`config.mk`:
```
export PLATFORM = ihp-sg13g2
export DESIGN_NAME = bcd_display_scanner
export DESIGN_NICKNAME = d
export VERILOG_FILES = /design/src/rtl/bcd_display_pkg.sv /design/src/rtl/bcd_to_7seg.sv /design/src/rtl/bcd_display_scanner.sv
export SDC_FILE = /design/constraint.sdc
export NUM_CORES = 1
export LEC_CHECK = 0
export ABC_AREA = 1
export BUFFER_PORTS_ARGS = -buffer_cell sg13g2_buf_2
export CAP_MARGIN = 20
export CELL_PAD_IN_SITES_DETAIL_PLACEMENT = 2
export CELL_PAD_IN_SITES_GLOBAL_PLACEMENT = 2
export CORE_ASPECT_RATIO = 1.4
export CORE_MARGIN = 20
export CORE_UTILIZATION = 35
export CTS_BUF_LIST = sg13g2_buf_16
export CTS_CLUSTER_SIZE = 5
export DETAILED_ROUTE_END_ITERATION = 16
export PLACE_DENSITY_LB_ADDON = 0.15
export SLEW_MARGIN = 10
export SYNTH_ARGS = -nofsm -noshare
export SYNTH_HDL_FRONTEND = slang
export SYNTH_SLANG_ARGS = --single-unit
```
`constraint.sdc`:
```
create_clock -name i_rtcclk -period 2 [get_ports i_rtcclk]
set_clock_uncertainty 0.2 [all_clocks]
set_input_delay 0.3 -clock i_rtcclk [delete_from_list [all_inputs] [get_ports i_rtcclk]]
set_output_delay 0.3 -clock i_rtcclk [all_outputs]
set_load 0.01 [all_outputs]
```
`src/rtl/bcd_display_pkg.sv`:
```
// bcd_display_pkg: shared types and constants for the BCD stopwatch display scanner
package bcd_display_pkg;
  typedef enum logic [1:0] {IDLE, BLANK, ON} state_t;
  localparam logic [6:0] SEG_0 = 7'h3F;
  localparam logic [6:0] SEG_1 = 7'h06;
  localparam logic [6:0] SEG_2 = 7'h5B;
  localparam logic [6:0] SEG_3 = 7'h4F;
  localparam logic [6:0] SEG_4 = 7'h66;
  localparam logic [6:0] SEG_5 = 7'h6D;
  localparam logic [6:0] SEG_6 = 7'h7D;
  localparam logic [6:0] SEG_7 = 7'h07;
  localparam logic [6:0] SEG_8 = 7'h7F;
  localparam logic [6:0] SEG_9 = 7'h6F;
  localparam logic [6:0] SEG_DASH = 7'h40;
  localparam logic [6:0] SEG_OFF = 7'h00;
  localparam int DIG_TENS_MS = 0;
  localparam int DIG_HUND_MS = 1;
  localparam int DIG_SEC = 2;
  localparam int DIG_TENS_SEC = 3;
  localparam int DIG_MIN = 4;
  localparam int DIG_TENS_MIN = 5;
  localparam logic [5:0] DP_MASK = 6'b010100;
endpackage

```
`src/rtl/bcd_to_7seg.sv`:
```
// bcd_to_7seg: active-high gfedcba decoder, dash for non-decimal nibbles
module bcd_to_7seg
  import bcd_display_pkg::*;
(
  input  logic [3:0] bcd,
  output logic [6:0] seg
);
  always_comb begin
    case (bcd)
      4'd0: seg = SEG_0;
      4'd1: seg = SEG_1;
      4'd2: seg = SEG_2;
      4'd3: seg = SEG_3;
      4'd4: seg = SEG_4;
      4'd5: seg = SEG_5;
      4'd6: seg = SEG_6;
      4'd7: seg = SEG_7;
      4'd8: seg = SEG_8;
      4'd9: seg = SEG_9;
      default: seg = SEG_DASH;
    endcase
  end
endmodule

```
`src/rtl/bcd_display_scanner.sv`:
```
// bcd_display_scanner: frame-snapshotted six-digit multiplexed 7-segment driver for MM:SS.hh
module bcd_display_scanner
  import bcd_display_pkg::*;
#(
  parameter int ON_CYCLES = 3,
  parameter int BLANK_CYCLES = 1,
  parameter bit ACTIVE_LOW = 1
) (
  input  logic        i_rtcclk,
  input  logic        rst,
  input  logic [23:0] i_count,
  input  logic        i_enable,
  input  logic        i_freeze,
  input  logic        i_lzb_en,
  output logic [6:0]  o_seg,
  output logic        o_dp,
  output logic [5:0]  o_an,
  output logic        o_frame_start,
  output logic        o_frozen
);
  localparam int M = ON_CYCLES > BLANK_CYCLES ? ON_CYCLES : BLANK_CYCLES;
  localparam int CW = M > 1 ? $clog2(M) : 1;
  localparam logic [CW-1:0] ON_LAST = CW'(ON_CYCLES - 1);
  localparam logic [CW-1:0] BL_LAST = CW'(BLANK_CYCLES > 0 ? BLANK_CYCLES - 1 : 0);
  localparam state_t FIRST = BLANK_CYCLES > 0 ? BLANK : ON;
  state_t state, nstate;
  logic [2:0] idx, nidx;
  logic [CW-1:0] cnt, ncnt;
  logic [23:0] snap, nsnap;
  logic nfrozen, nfs, blank;
  logic [5:0] lzb;
  logic [6:0] dec;
  always_comb begin
    nstate = state;
    nidx = idx;
    ncnt = cnt;
    nsnap = snap;
    nfrozen = o_frozen;
    nfs = 1'b0;
    if (!i_enable) begin
      nstate = IDLE;
      nidx = 3'd0;
      ncnt = '0;
    end else if (state == IDLE) begin
      nstate = FIRST;
      nidx = 3'd0;
      ncnt = '0;
      nfs = 1'b1;
    end else if (state == BLANK) begin
      nstate = cnt == BL_LAST ? ON : BLANK;
      ncnt = cnt == BL_LAST ? '0 : cnt + 1'b1;
    end else if (cnt == ON_LAST) begin
      nstate = FIRST;
      ncnt = '0;
      nidx = idx == 3'd5 ? 3'd0 : idx + 3'd1;
      nfs = idx == 3'd5;
    end else begin
      ncnt = cnt + 1'b1;
    end
    if (nfs) begin
      nfrozen = i_freeze;
      nsnap = i_freeze ? snap : i_count;
    end
  end
  // cascade from the most significant digit so only true leading zeros go dark
  assign lzb[5] = i_lzb_en && nsnap[23:20] == 4'd0;
  assign lzb[4] = lzb[5] && nsnap[19:16] == 4'd0;
  assign lzb[3] = lzb[4] && nsnap[15:12] == 4'd0;
  assign lzb[2:0] = 3'b000;
  assign blank = nstate == IDLE || lzb[nidx];
  bcd_to_7seg u_dec (.bcd(nsnap[{nidx, 2'b00} +: 4]), .seg(dec));
  always_ff @(posedge i_rtcclk or posedge rst) begin
    if (rst) begin
      state <= IDLE;
      idx <= 3'd0;
      cnt <= '0;
      snap <= 24'h0;
      o_frozen <= 1'b0;
      o_frame_start <= 1'b0;
      o_an <= {6{ACTIVE_LOW}};
      o_seg <= {7{ACTIVE_LOW}};
      o_dp <= ACTIVE_LOW;
    end else begin
      state <= nstate;
      idx <= nidx;
      cnt <= ncnt;
      snap <= nsnap;
      o_frozen <= nfrozen;
      o_frame_start <= nfs;
      o_an <= (nstate == ON ? 6'b1 << nidx : 6'b0) ^ {6{ACTIVE_LOW}};
      o_seg <= (blank ? SEG_OFF : dec) ^ {7{ACTIVE_LOW}};
      o_dp <= (!blank && DP_MASK[nidx]) ^ ACTIVE_LOW;
    end
  end
endmodule

```
# Word-level counts from Yosys, hierarchy flattened

Memories as Yosys holds them, arrays and structs flattened.
Index checks and enable logic that the tools add are counted.

Register bits after elaboration: 47
Bits in read-only memories: 120
Bits of input ports: 29
Output and inout bits: 16
Logic and storage cells: 61
Memories: 2

Memories:

| name            | words | width | read ports | clocked after memory_dff | wr ports | RTL line                  | text |
|---|---|---|---|---|---|---|---|
| (no name shown) | 16    | 7     | 1          | 0                        | 0        | bcd_to_7seg.sv:9          | `case (bcd)` |
| (no name shown) | 8     | 1     | 1          | 0                        | 0        | bcd_display_scanner.sv:92 | `o_dp <= (!blank && DP_MASK[nidx]) ^ ACTIVE_LOW;` |

Order comparisons: 1
Multiplexer cells: 26
Bitwise logic cells: 3
Reduce and logical (&&, ||, !) cells: 12
Shift-type cells: 2
Eq/ne operators: 4
Add/sub/neg operators: 2

Operators by type and width:

| kind                  | count |
|---|---|
| $mux W24              | 2 |
| $shiftx A24 B6 Y4     | 1 |
| $mux W2               | 10 |
| $mux W3               | 5 |
| $logic_not A4 Y1      | 3 |
| $mux W7               | 1 |
| $not A7 Y7            | 1 |
| $logic_not A2 Y1      | 3 |
| $mux W1               | 6 |
| $mux W6               | 1 |
| $not A6 Y6            | 1 |
| $shl A1 B3 Y6 const A | 1 |
| $eq A2 B2 Y1 const B  | 2 |
| $logic_and A1 B1 Y1   | 4 |
| $lt A3 B4 Y1 const B  | 1 |
| $add A3 B1 Y3 const B | 1 |
| $bmux W1 S3           | 1 |
| $eq A3 B3 Y1 const B  | 1 |
| $add A2 B1 Y2 const B | 1 |
| $eq A2 B1 Y1 const B  | 1 |
| $logic_not A1 Y1      | 1 |
| $logic_or A1 B1 Y1    | 1 |
| $not A1 Y1            | 1 |

# Logic depth before layout (Yosys ltp)

Gate-level depths: netlist (run 1).

Word-level depth: 16
Gate-level depth with buffers: 18
Gate-level depth less buffers: 18

# Modules after synthesis

Synthesis (run 1) repeated with hierarchy kept, for this count alone.

Cell total of the unflattened synthesis: 290
Area total of the unflattened synthesis: 4321.8 um^2

Modules (own cells, without submodules):

| module              | seq. area each (um^2) | cells each | area an instance (um^2) | instances |
|---|---|---|---|---|
| bcd_display_scanner | 2302.5                | 265        | 4102.3                  | 1 |
| bcd_to_7seg         | 0.0                   | 25         | 219.5                   | 1 |

# Least setup slack after synthesis (run 1)

OpenSTA, ideal clock, no wires.

Path kind: reg2reg
From: reg cnt[0]
To: reg o_seg[0]
Cell stages (with the launch flop): 18
Period minus slack after synthesis: 1.725 ns
Setup slack: 0.275 ns
Data arrival time: 1.400 ns
Library setup time: 0.125 ns
Path through: dfrbpq_1 -> inv_4 -> nand2_2 -> nor2_2 -> nand4_1 -> nand2_2 -> nand3_1 -> buf_4 -> buf_8 -> buf_16 -> nand2_2 -> o21ai_1 -> a21o_1 -> o21ai_1 -> inv_2 -> nand2_1 -> nand2_2 -> a21oi_1

Elaborated cells on any way between the ends: 30

RTL lines:

| item                        | RTL line                  | text |
|---|---|---|
| start: declaration          | bcd_display_scanner.sv:28 | `logic [CW-1:0] cnt, ncnt;` |
| start signal: assignment    | bcd_display_scanner.sv:86 | `cnt <= ncnt;` |
| $eq A2 B2 Y1                | bcd_display_scanner.sv:52 | `end else if (cnt == ON_LAST) begin` |
| $mux W1                     | bcd_display_scanner.sv:52 |  |
| $mux W1                     | bcd_display_scanner.sv:49 | `end else if (state == BLANK) begin` |
| $mux W1                     | bcd_display_scanner.sv:44 | `end else if (state == IDLE) begin` |
| $mux W1                     | bcd_display_scanner.sv:40 | `if (!i_enable) begin` |
| $mux W24                    | bcd_display_scanner.sv:60 | `if (nfs) begin` |
| named net nsnap[3]          | bcd_display_scanner.sv:29 | `logic [23:0] snap, nsnap;` |
| $shiftx A24 B6 Y4           | bcd_display_scanner.sv:71 | `bcd_to_7seg u_dec (.bcd(nsnap[{nidx, 2'b00} +: 4]), .seg(dec));` |
| $mem_v2 Z16 W7              | --                        |  |
| $mux W7                     | bcd_display_scanner.sv:91 | `o_seg <= (blank ? SEG_OFF : dec) ^ {7{ACTIVE_LOW}};` |
| $not A7 Y7 (no source line) | --                        |  |
| end signal: assignment      | bcd_display_scanner.sv:81 | `o_seg <= {7{ACTIVE_LOW}};` |
| end signal: assignment      | bcd_display_scanner.sv:91 |  |
| end: declaration            | bcd_display_scanner.sv:15 | `output logic [6:0] o_seg,` |

The timed path passes the listed nets, and every way through them passes these cells. The select of a mux whose other input is x is not followed.
A chain may end at the register's enable or synchronous reset.

# Worst setup path in the final report (run 1)

From: reg cnt[0]
To: reg o_seg[1]

Longest elaborated chain between the ends: 15
Elaborated cells on any way between the ends: 30

Ends and longest elaborated chain:

| item                                                    | RTL line |
|---|---|
| branches (longest 13 deep; another with $mem_v2 Z16 W7) | -- |
| $mux W7 (*)                                             | bcd_display_scanner.sv:91 |
| $not A7 Y7 (no source line) (*)                         | -- |

Every way passes the cells marked *. The select of a mux whose other input is x is not followed.

==> results of run 1 <==
==> kinds of logic after synthesis <==
family                    Yosys count
xor gates and xnor gates            1
and+or+nand+nor                   154
DFF                                47
buffers and inverters              66
AOI/OAI and AO/OA                  35
==> per-layer routing <==
layer,share of wire,track usage,vias up
Metal5,0,0,-
Metal4,0.026,0.00187,0
Metal3,0.32,0.0839,40
Metal2,0.66,0.213,1105
Metal1,-,-,1228
==> report_power, final <==
part	internal, uW	switching, uW	total, uW
sequential	1670	63.2	1740
combinational	503	597	1100
clock	655	302	957
total	2830	962	3790
==> cell usage in the layout, fill, tap and decap left out, drive strengths merged <==
cell    Yosys  layout
nor2b       5       5
nand4       5       5
nor3        4       4
nor2       38      38
inv        61      62
xnor2       1       1
and2        4       4
a21oi      14      14
a21o        1       1
nand2      68      68
o21ai      20      20
nand3      11      11
buf         5     140
nand2b     19      19
dfrbpq     47      47
==> sequential cells by signal (all words and copies together) (netlist names), 2 cells and up <==
name / flops
cnt: 2
idx: 3
o_an: 6
o_seg: 7
snap: 24
state: 2
==> timing repair <==
| action | in CTS | in global routing |
|---|---|---|
| setup buffers | 27 | 25 |
| endpoints found under the setup margin | 7 | 10 |
| endpoints found under the hold margin | 0 | 0 |
| resized for setup | 19 | 57 |
| pin swaps | 11 | 28 |
==> critical path: cells and delay by family (launching register included) <==
family / cells / cell delay [ns]
AOI/OAI and AO/OA: 1 / 0.15
buffers and inverters: 6 / 0.52
DFF: 1 / 0.19
and+or+nand+nor: 13 / 0.91
==> per-stage QoR <==
step	total power [uW]	TNS [ns]	hold slack [ns]	worst slack [ns]
finish	3790	-0.584	0.0920	-0.0948
global placement	2440	-0.0485	0.0745	-0.0196
detailed placement	2480	-0.615	0.0866	-0.113
global route	3960	-1.66	0.119	-0.219
floorplan	2200	0	0.0733	0.275
CTS	3550	0	0.0935	0.00525
==> layout make-up <==
cell class	count	share of cell area
clock buffer	9	0.0660
timing repair buffer	131	0.218
multi-input combinational	190	0.285
inverter	61	0.0578
sequential	47	0.373
clock inverter	1	0.000880
==> worst paths after layout <==
kind                                      start  cells after the start                   end
hold / removal             o_frozen$_DFFE_PP0P_                      2  o_frozen$_DFFE_PP0P_
hold reg to reg            o_frozen$_DFFE_PP0P_                      2  o_frozen$_DFFE_PP0P_
min in group asynchronous                   rst                      2    snap[21]$_DFF_PP0_
setup reg to reg               cnt[0]$_DFF_PP0_                     20    o_seg[1]$_DFF_PP1_
setup / recovery               cnt[0]$_DFF_PP0_                     20    o_seg[1]$_DFF_PP1_
max in group asynchronous                   rst                      4    o_seg[4]$_DFF_PP1_
==> results.py, run 1 <==
metrics = {
    "outcome": {
        "status": "finished with violations",
        "violations": "setup timing",
    },
    "clocking": {
        "cts_buffer_depth": 2,
        "holdBufCountCts": 0,
        "cts-root-buf": "buf_16",
        "htree_levels": 3,
        "clock-sinks": 47,
        "cts_tree": "built",
        "clk_pin_slew_ns": 0.02,
        "clock_latency_ns": 0.17,
        "cts_buffers": 9,
    },
    "synthesis": {
        "synth-simple-area-share": 0.289,
        "yosysMostFrequentCell": "nand2_1",
        "seq_area_frac_synth": 0.527,
        "synth_compound_area_frac": 0.0747,
        "yosysUniqueCellTypes": 23,
        "synth_top_area_cell": "dfrbpq_1",
        "yosys.area_share.xor_xnor": 0.00332,
        "synth_top_area_frac": 0.527,
        "syn_nets": 332,
        "avgSynthCellArea_um2": 14.4,
        "synth-seq-cells": 47,
        "synth_comb_area_leader": "simple AND/OR/NAND/NOR gates",
        "netlist_area_mm2": 0.00437,
        "synthCells": 303,
        "ys.flop_type": "dfrbpq_1",
        "yosys_warnings": 1,
        "muxShareOfSynthArea": 0,
        "netlist_top_cells_area": "dfrbpq_1 (53%), nand2_1 (10%), inv_1 (7.2%)",
        "ys_top_cells_by_count": "nand2_1 (62), inv_1 (58), dfrbpq_1 (47), nor2_1 (32), o21ai_1 (20)",
    },
    "timing": {
        "post-route-min-period_ns": 2.09,
        "slew_headroom": 0.895,
        "setup_slack_ns": -0.0948,
        "tightestPinTransition_ns": 0.263,
        "hold_viol": 0,
        "setup_violations": 8,
        "drv_fanout": 0,
        "period_share": 1.05,
        "drv_slew": 0,
        "rsz0062_at_grt": "true",
        "max_freq_ghz": 0.477,
    },
    "floorplanning": {
        "coreArea_mm2": 0.0121,
        "dieArea_mm2": 0.0232,
        "boundaryPins": 45,
        "chipHeight_um": 172,
        "die_w_um": 134,
        "rows": 34,
        "initial_utilization": 0.361,
        "num_tap_cells": 0,
    },
    "worst_setup_path": {
        "crit_top_cell": "nand2_2",
        "path_cells": "inv_4 > nand2_2 > nor2_2 > nand4_1 > nand2_2 > nand3_1 > buf_8 > buf_16 > buf_8 > o21ai_1 > buf_1 > nor2_2 > nor2_2 > nand2_2 > nand2_2 > nand2_2 > nand2_2 > nand2_2 > buf_4 > nor2_2",
        "required_ns": 1.85,
        "critical_path_class": "reg -> reg",
        "endpoint_kind": "flip-flop",
        "worstPathMaxFanout": 8,
        "critPathLaunchType": "flip-flop",
        "slowest_stage": "dfrbpq_2",
        "reg2reg_setup_slack_ns": -0.09,
        "cp.arrival_ns": 1.94,
        "cpPeakStageDelay_ns": 0.19,
    },
    "placement": {
        "routabilityCongestion": 0.469,
        "numPlacedInstances": 385,
        "hpwl_um": 8270,
        "port_buffers": 44,
        "placed_area_mm2": 0.00504,
    },
    "power": {
        "vdd_ir_drop_max_mv": 4.58,
        "power_leakage_uw": 0.401,
        "power_density_mw_per_mm2": 613,
    },
    "finish": {
        "utilization": 0.512,
        "diodes": 0,
        "n_fill_cell": 797,
        "seqCellArea_mm2": 0.00231,
        "final_cells": 439,
        "num-nets-final": 469,
        "multi_input_area_mm2": 0.00176,
        "drive_gt1_frac": 0.319,
        "area_growth_pct": 41.5,
        "stdcell_area_mm2": 0.00619,
    },
    "route": {
        "dr_wl_metal3_um": 3980,
        "viasPerCell": 5.41,
        "post_drt_wl_per_cell_um": 28.5,
        "wirelength_metal2_um": 8200,
        "vias": 2373,
        "wl_um": 12500,
        "drc_errors": 0,
        "detail_route.iter0.violations": 110,
        "dr.pass1.iters": 4,
        "dr_wl_metal4_um": 326,
        "drtAntennaViolNets": 0,
    },
    "global_route": {
        "antenna_found_initial": 0,
        "first_global_vias": 2401,
        "grt_overflow": 0,
        "grt_first_pass_wirelength_um": 17000,
        "grt_max_degree": 9,
        "grtUsageTotal": 0.0703,
    },
    "job": {
        "cap_viol_max_count": 0,
    },
    "hold_path": {
        "hold_path.class": "reg -> reg",
    },
}
No activity file was read; power rests on OpenSTA's default activity.
==> run 2: changes to the inputs <==
--- a/config.mk
+++ b/config.mk
@@ -16,7 +16,7 @@
 export CTS_BUF_LIST = sg13g2_buf_16
 export CTS_CLUSTER_SIZE = 5
 export DETAILED_ROUTE_END_ITERATION = 16
-export PLACE_DENSITY_LB_ADDON = 0.15
+export PLACE_DENSITY_LB_ADDON = 0.1
 export SLEW_MARGIN = 10
 export SYNTH_ARGS = -nofsm -noshare
 export SYNTH_HDL_FRONTEND = slang
==> run 2 against run 1 <==
Net effect:
- the run still ends with setup timing unresolved
- combinational power shrank 16%
- via count shrank 6.2%
- sequential cell count unchanged
- wire length is 14% lower
- worst setup slack gained 0.087 ns
- critical path type unchanged
- critical endpoint is now o_seg[3]$_DFF_PP1_
- largest power group unchanged
==> results.py, run 2 (synthesis gave the netlist of run 1 again) <==
metrics = {
    "outcome": {
        "status": "finished with violations",
        "violations": "setup timing",
    },
    "finish": {
        "num-nets-final": 464,
        "final_cell_mix": "buf_1 (61), buf_2 (55), inv_1 (54)",
        "diodes": 0,
        "drive_gt1_frac": 0.288,
        "utilization": 0.491,
        "largest_register_ffs": 24,
        "reg_top3": "snap: 24 flops, o_seg: 7 flops, o_an: 6 flops",
        "area_growth_pct": 35.9,
        "final_cells": 434,
        "n_fill_cell": 801,
        "final_common_cell": "buf_1",
        "regMostFlops": "snap",
    },
    "route": {
        "drtAntennaViolNets": 0,
        "vias": 2225,
        "drc_errors": 0,
        "detail_route.iter0.violations": 93,
        "dr.pass1.iters": 4,
        "dr_wl_metal4_um": 139,
        "wl_um": 10800,
        "post_drt_wl_per_cell_um": 24.9,
        "wirelength_metal2_um": 6880,
        "viasPerCell": 5.13,
        "dr_wl_metal3_um": 3770,
    },
    "timing": {
        "rsz0062_at_grt": "true",
        "setup_violations": 2,
        "tightestPinTransition_ns": 0.233,
        "hold_viol": 0,
        "tns_ns": -0.0129,
        "drv_fanout": 0,
        "whs_ns": 0.0891,
        "drv_slew": 0,
        "setup_slack_ns": -0.00805,
        "post-route-min-period_ns": 2.01,
        "period_share": 1.00,
        "slew_headroom": 0.907,
        "max_freq_ghz": 0.498,
    },
    "placement": {
        "hpwl_um": 8250,
        "numPlacedInstances": 394,
        "port_buffers": 44,
        "routabilityCongestion": 0.478,
    },
    "power": {
        "totalPowerFinal_uw": 3590,
        "power_leakage_uw": 0.412,
        "power_density_mw_per_mm2": 604,
        "vdd_ir_drop_max_mv": 6.88,
    },
    "clocking": {
        "cts_buffer_depth": 2,
        "clk_pin_slew_ns": 0.02,
        "htree_levels": 3,
        "holdBufCountCts": 0,
        "cts_tree": "built",
        "cts_buffers": 9,
        "cts-root-buf": "buf_16",
        "clock_latency_ns": 0.16,
        "clock-sinks": 47,
    },
    "floorplanning": {
        "boundaryPins": 45,
        "rows": 34,
        "initial_utilization": 0.361,
        "chipHeight_um": 172,
        "num_tap_cells": 0,
        "coreArea_mm2": 0.0121,
        "die_w_um": 134,
        "dieArea_mm2": 0.0232,
    },
    "hold_path": {
        "hold-path-endpoint": "o_frozen$_DFFE_PP0P_",
        "min_from": "o_frozen$_DFFE_PP0P_",
        "whs_path_depth": 2,
        "hold_path.class": "reg -> reg",
    },
    "global_route": {
        "antenna_found_initial": 0,
        "grt_max_degree": 9,
        "grtUsageTotal": 0.0634,
        "first_global_vias": 2327,
        "grt_first_pass_wirelength_um": 15600,
        "grt_overflow": 0,
    },
    "worst_setup_path": {
        "reg2reg_setup_slack_ns": -0.008,
        "required_ns": 1.84,
        "cp.arrival_ns": 1.85,
        "critPathLaunchType": "flip-flop",
        "reg2regPathDepth": 18,
        "r2r-end": "o_seg[3]$_DFF_PP1_",
        "worstPathMaxFanout": 8,
        "r2r-start": "cnt[0]$_DFF_PP0_",
        "critical_path_class": "reg -> reg",
        "endpoint_kind": "flip-flop",
    },
    "job": {
        "cap_viol_max_count": 0,
    },
}
-- run 2: worst max-delay path by stage --
| stage | from | end | slack, ns |
|---|---|---|---|
| finish | cnt[0]$_DFF_PP0_ | o_seg[3]$_DFF_PP1_ | -0.008 |
| global route | cnt[0]$_DFF_PP0_ | o_seg[1]$_DFF_PP1_ | -0.17 |
| CTS | state[0]$_DFF_PP0_ | o_seg[1]$_DFF_PP1_ | -0.001 |
| detailed placement | cnt[0]$_DFF_PP0_ | o_seg[0]$_DFF_PP1_ | -0.08 |
| global placement | cnt[0]$_DFF_PP0_ | o_seg[1]$_DFF_PP1_ | -0.01 |
| floorplan | cnt[0]$_DFF_PP0_ | o_seg[0]$_DFF_PP1_ | 0.27 |
-- run 2: timing repair --
| item | in CTS | in global routing |
|---|---|---|
| pin swaps | 8 | 21 |
| resized for setup | 14 | 35 |
| setup buffers | 9 | 22 |
| setup endpoints to repair | 7 | 8 |
-- run 2: per-layer routing --
metal	part of all wire	global-route usage	up-vias
Metal1	-	-	1218
Metal2	0.64	0.189	982
Metal3	0.35	0.0789	25
Metal4	0.013	0	0
Metal5	0	0	-
-- run 2: worst max-delay path, stage by stage, from the launching register on --
cell and delay (ns):
dfrbpq_2 0.19, inv_4 0.03, nand2_2 0.05, nor2_2 0.08, nand4_1 0.12, nand2_2 0.05
nand3_1 0.10, buf_4 0.12, buf_8 0.08, buf_8 0.07, buf_8 0.07, o21ai_1 0.11
nor2_1 0.07, nor2_2 0.10, a21oi_2 0.11, nand2_1 0.07, nand2_1 0.10, nor2_2 0.10
a21oi_2 0.07
-- run 2: per-stage QoR --
step | setup slack (ns) | instance area [um^2]
after floorplan | 0.275 | 4370
after global placement | -0.0128 | 5080
after detailed placement | -0.0765 | 5080
after CTS | -0.00134 | 5630
after global routing | -0.171 | 5940
final | -0.00805 | 5940
-- run 2: power breakdown --
group	internal [uW]	switching, uW
combinational	415	510
clock	655	285
sequential	1670	53.3
-- run 2: layout make-up --
cell class | count | area (um^2) | area share
Inverter | 61 | 354 | 0.0595
Multi-Input combinational cell | 190 | 1720 | 0.289
Clock inverter | 1 | 5.44 | 0.000916
Clock buffer | 9 | 408 | 0.0687
Timing Repair Buffer | 126 | 1150 | 0.194
Sequential cell | 47 | 2310 | 0.388
==> run 3: changes to the inputs <==
--- a/config.mk
+++ b/config.mk
@@ -6,7 +6,7 @@
 export NUM_CORES = 1
 export LEC_CHECK = 0
 export ABC_AREA = 1
-export BUFFER_PORTS_ARGS = -buffer_cell sg13g2_buf_2
+export BUFFER_PORTS_ARGS = -buffer_cell sg13g2_buf_4
 export CAP_MARGIN = 20
 export CELL_PAD_IN_SITES_DETAIL_PLACEMENT = 2
 export CELL_PAD_IN_SITES_GLOBAL_PLACEMENT = 2
==> run 3 against run 2 <==
Net effect:
- the flow still finishes with violations (setup timing)
- count of clock-buffer cells in the layout is the same
- first-iteration DRC count grew 19%
- clock power grew 0.5%
- worst setup slack lost 0.0041 ns
- critical path type unchanged
==> results.py, run 3 (synthesis gave the netlist of run 1 again) <==
metrics = {
    "placement": {
        "place_ws_ns": -0.0702,
        "routabilityCongestion": 0.480,
        "hpwl_um": 8320,
        "port_buffers": 44,
        "numPlacedInstances": 396,
    },
    "worst_setup_path": {
        "cp_top_family": "simple AND/OR/NAND/NOR gates",
        "cp.arrival_ns": 1.86,
        "slowest_stage": "dfrbpq_2",
        "required_ns": 1.85,
        "cpPeakStageDelay_ns": 0.19,
        "crit_buf_inv": 5,
        "crit_top_cell": "nand2_2",
        "critPathLaunchType": "flip-flop",
        "endpoint_kind": "flip-flop",
        "critical_path_class": "reg -> reg",
        "path_cells": "inv_4 > nand2_2 > nor2_2 > nand4_1 > nand2_2 > nand3_1 > buf_4 > buf_2 > o21ai_1 > buf_1 > nand2_1 > nor2b_2 > inv_2 > nand2_2 > nand2_2 > nand3_1 > nor2_1 > nor2_1",
        "worstPathMaxFanout": 6,
        "reg2reg_setup_slack_ns": -0.01,
    },
    "power": {
        "totalPowerFinal_uw": 3690,
        "vdd_ir_drop_max_mv": 5.45,
        "power_density_mw_per_mm2": 589,
        "power_leakage_uw": 0.397,
    },
    "clocking": {
        "clock-sinks": 47,
        "clk_pin_slew_ns": 0.02,
        "cts_buffer_depth": 2,
        "holdBufCountCts": 0,
        "cts-root-buf": "buf_16",
        "htree_levels": 3,
        "cts_tree": "built",
        "cts_buffers": 9,
        "clock_latency_ns": 0.16,
    },
    "route": {
        "drc_errors": 0,
        "wirelength_metal2_um": 7360,
        "wl_um": 11800,
        "post_drt_wl_per_cell_um": 26.0,
        "dr.pass1.iters": 4,
        "drtAntennaViolNets": 0,
        "detail_route.iter0.violations": 111,
        "vias": 2394,
        "viasPerCell": 5.30,
        "dr_wl_metal4_um": 406,
        "dr_wl_metal3_um": 3990,
    },
    "timing": {
        "setup_violations": 1,
        "period_share": 1.01,
        "post-route-min-period_ns": 2.01,
        "drv_slew": 0,
        "drv_fanout": 0,
        "tightestPinTransition_ns": 0.274,
        "max_freq_ghz": 0.497,
        "hold_viol": 0,
        "setup_slack_ns": -0.0122,
        "rsz0062_at_grt": "true",
        "tns_ns": -0.0122,
        "slew_headroom": 0.891,
    },
    "global_route": {
        "metal3_usage": 0.0864,
        "grt_max_degree": 9,
        "grt_overflow": 0,
        "grt_use_metal4": 0.000624,
        "grt_first_pass_wirelength_um": 17500,
        "antenna_found_initial": 0,
        "grtUsageTotal": 0.0712,
        "top_usage_layer": "Metal2",
        "first_global_vias": 2495,
        "grt_use_metal2": 0.215,
    },
    "floorplanning": {
        "boundaryPins": 45,
        "coreArea_mm2": 0.0121,
        "num_tap_cells": 0,
        "die_w_um": 134,
        "initial_utilization": 0.361,
        "dieArea_mm2": 0.0232,
        "chipHeight_um": 172,
        "rows": 34,
    },
    "outcome": {
        "violations": "setup timing",
        "status": "finished with violations",
    },
    "finish": {
        "largest_register_ffs": 24,
        "final_common_cell": "buf_1",
        "final_cells": 452,
        "drive_gt1_frac": 0.265,
        "n_fill_cell": 788,
        "reg_top3": "snap: 24 flops, o_seg: 7 flops, o_an: 6 flops",
        "seqCellArea_mm2": 0.00231,
        "final_cell_mix": "buf_1 (85), inv_1 (53), nand2_1 (50)",
        "num-nets-final": 482,
        "diodes": 0,
        "regMostFlops": "snap",
        "area_growth_pct": 43.4,
        "multi_input_area_mm2": 0.00172,
    },
    "hold_path": {
        "hold_path.class": "reg -> reg",
    },
    "job": {
        "cap_viol_max_count": 0,
    },
}
[run 3: cell count changes in the layout (fill, tap and decap cells not counted), moves of 2 or more]
cell	delta
buf_2	-48
buf_4	+44
buf_1	+24
a21oi_1	+3
a21oi_2	-3
buf_8	-2
inv_2	+2
nor2_1	-2
nor2_2	+2
[run 3: metrics by stage]
stage / util / hold slack, ns / area [um^2]
3_3_place_gp: 0.442 / 0.0783 / 5340
5_1_grt: 0.518 / 0.118 / 6270
2_1_floorplan: - / 0.0733 / 4370
6_report: 0.518 / 0.0949 / 6270
4_1_cts: 0.498 / 0.101 / 6020
3_5_place_dp: 0.442 / 0.0924 / 5340
[run 3: worst paths after layout]
| kind | from | end | cells past startpoint |
|---|---|---|---|
| min in group asynchronous | rst | snap[7]$_DFF_PP0_ | 3 |
| hold / removal | o_frozen$_DFFE_PP0P_ | o_frozen$_DFFE_PP0P_ | 2 |
| setup / recovery | cnt[0]$_DFF_PP0_ | o_seg[1]$_DFF_PP1_ | 18 |
| setup reg to reg | cnt[0]$_DFF_PP0_ | o_seg[1]$_DFF_PP1_ | 18 |
| max in group asynchronous | rst | o_an[4]$_DFF_PP1_ | 4 |
| hold reg to reg | o_frozen$_DFFE_PP0P_ | o_frozen$_DFFE_PP0P_ | 2 |
[run 3: area by class of cell]
| type | count | share of cell area |
|---|---|---|
| flip-flops and latches | 47 | 0.368 |
| clock inverters | 1 | 0.000868 |
| clock buffers | 9 | 0.0651 |
| repair buffers | 144 | 0.236 |
| multi-input cells | 190 | 0.274 |
| inverters | 61 | 0.0562 |
[run 3: report_power, final]
part           internal [uW]  total, uW  switching, uW
clock                    655        945            290
sequential              1670       1730           57.7
combinational            477       1020            539
total                   2800       3690            886
[run 3: worst register-to-register path, stage by stage (launching register included)]
cell	delay, ns
dfrbpq_2	0.19
inv_4	0.03
nand2_2	0.05
nor2_2	0.09
nand4_1	0.12
nand2_2	0.05
nand3_1	0.13
buf_4	0.14
buf_2	0.10
o21ai_1	0.12
buf_1	0.11
nand2_1	0.06
nor2b_2	0.10
inv_2	0.03
nand2_2	0.06
nand2_2	0.05
nand3_1	0.13
nor2_1	0.09
nor2_1	0.04
[run 3: routing by layer]
metal / vias up / share of wire
Metal5: - / 0
Metal4: 0 / 0.035
Metal3: 48 / 0.34
Metal2: 1089 / 0.63
Metal1: 1257 / -
[run 3: what timing repair did]
item / in CTS / in global routing
cloned: 0 / 0
pin swaps: 13 / 17
setup endpoints to repair: 7 / 10
resized for setup: 16 / 29
endpoints found under the hold margin: 0 / 0
setup buffers: 31 / 21
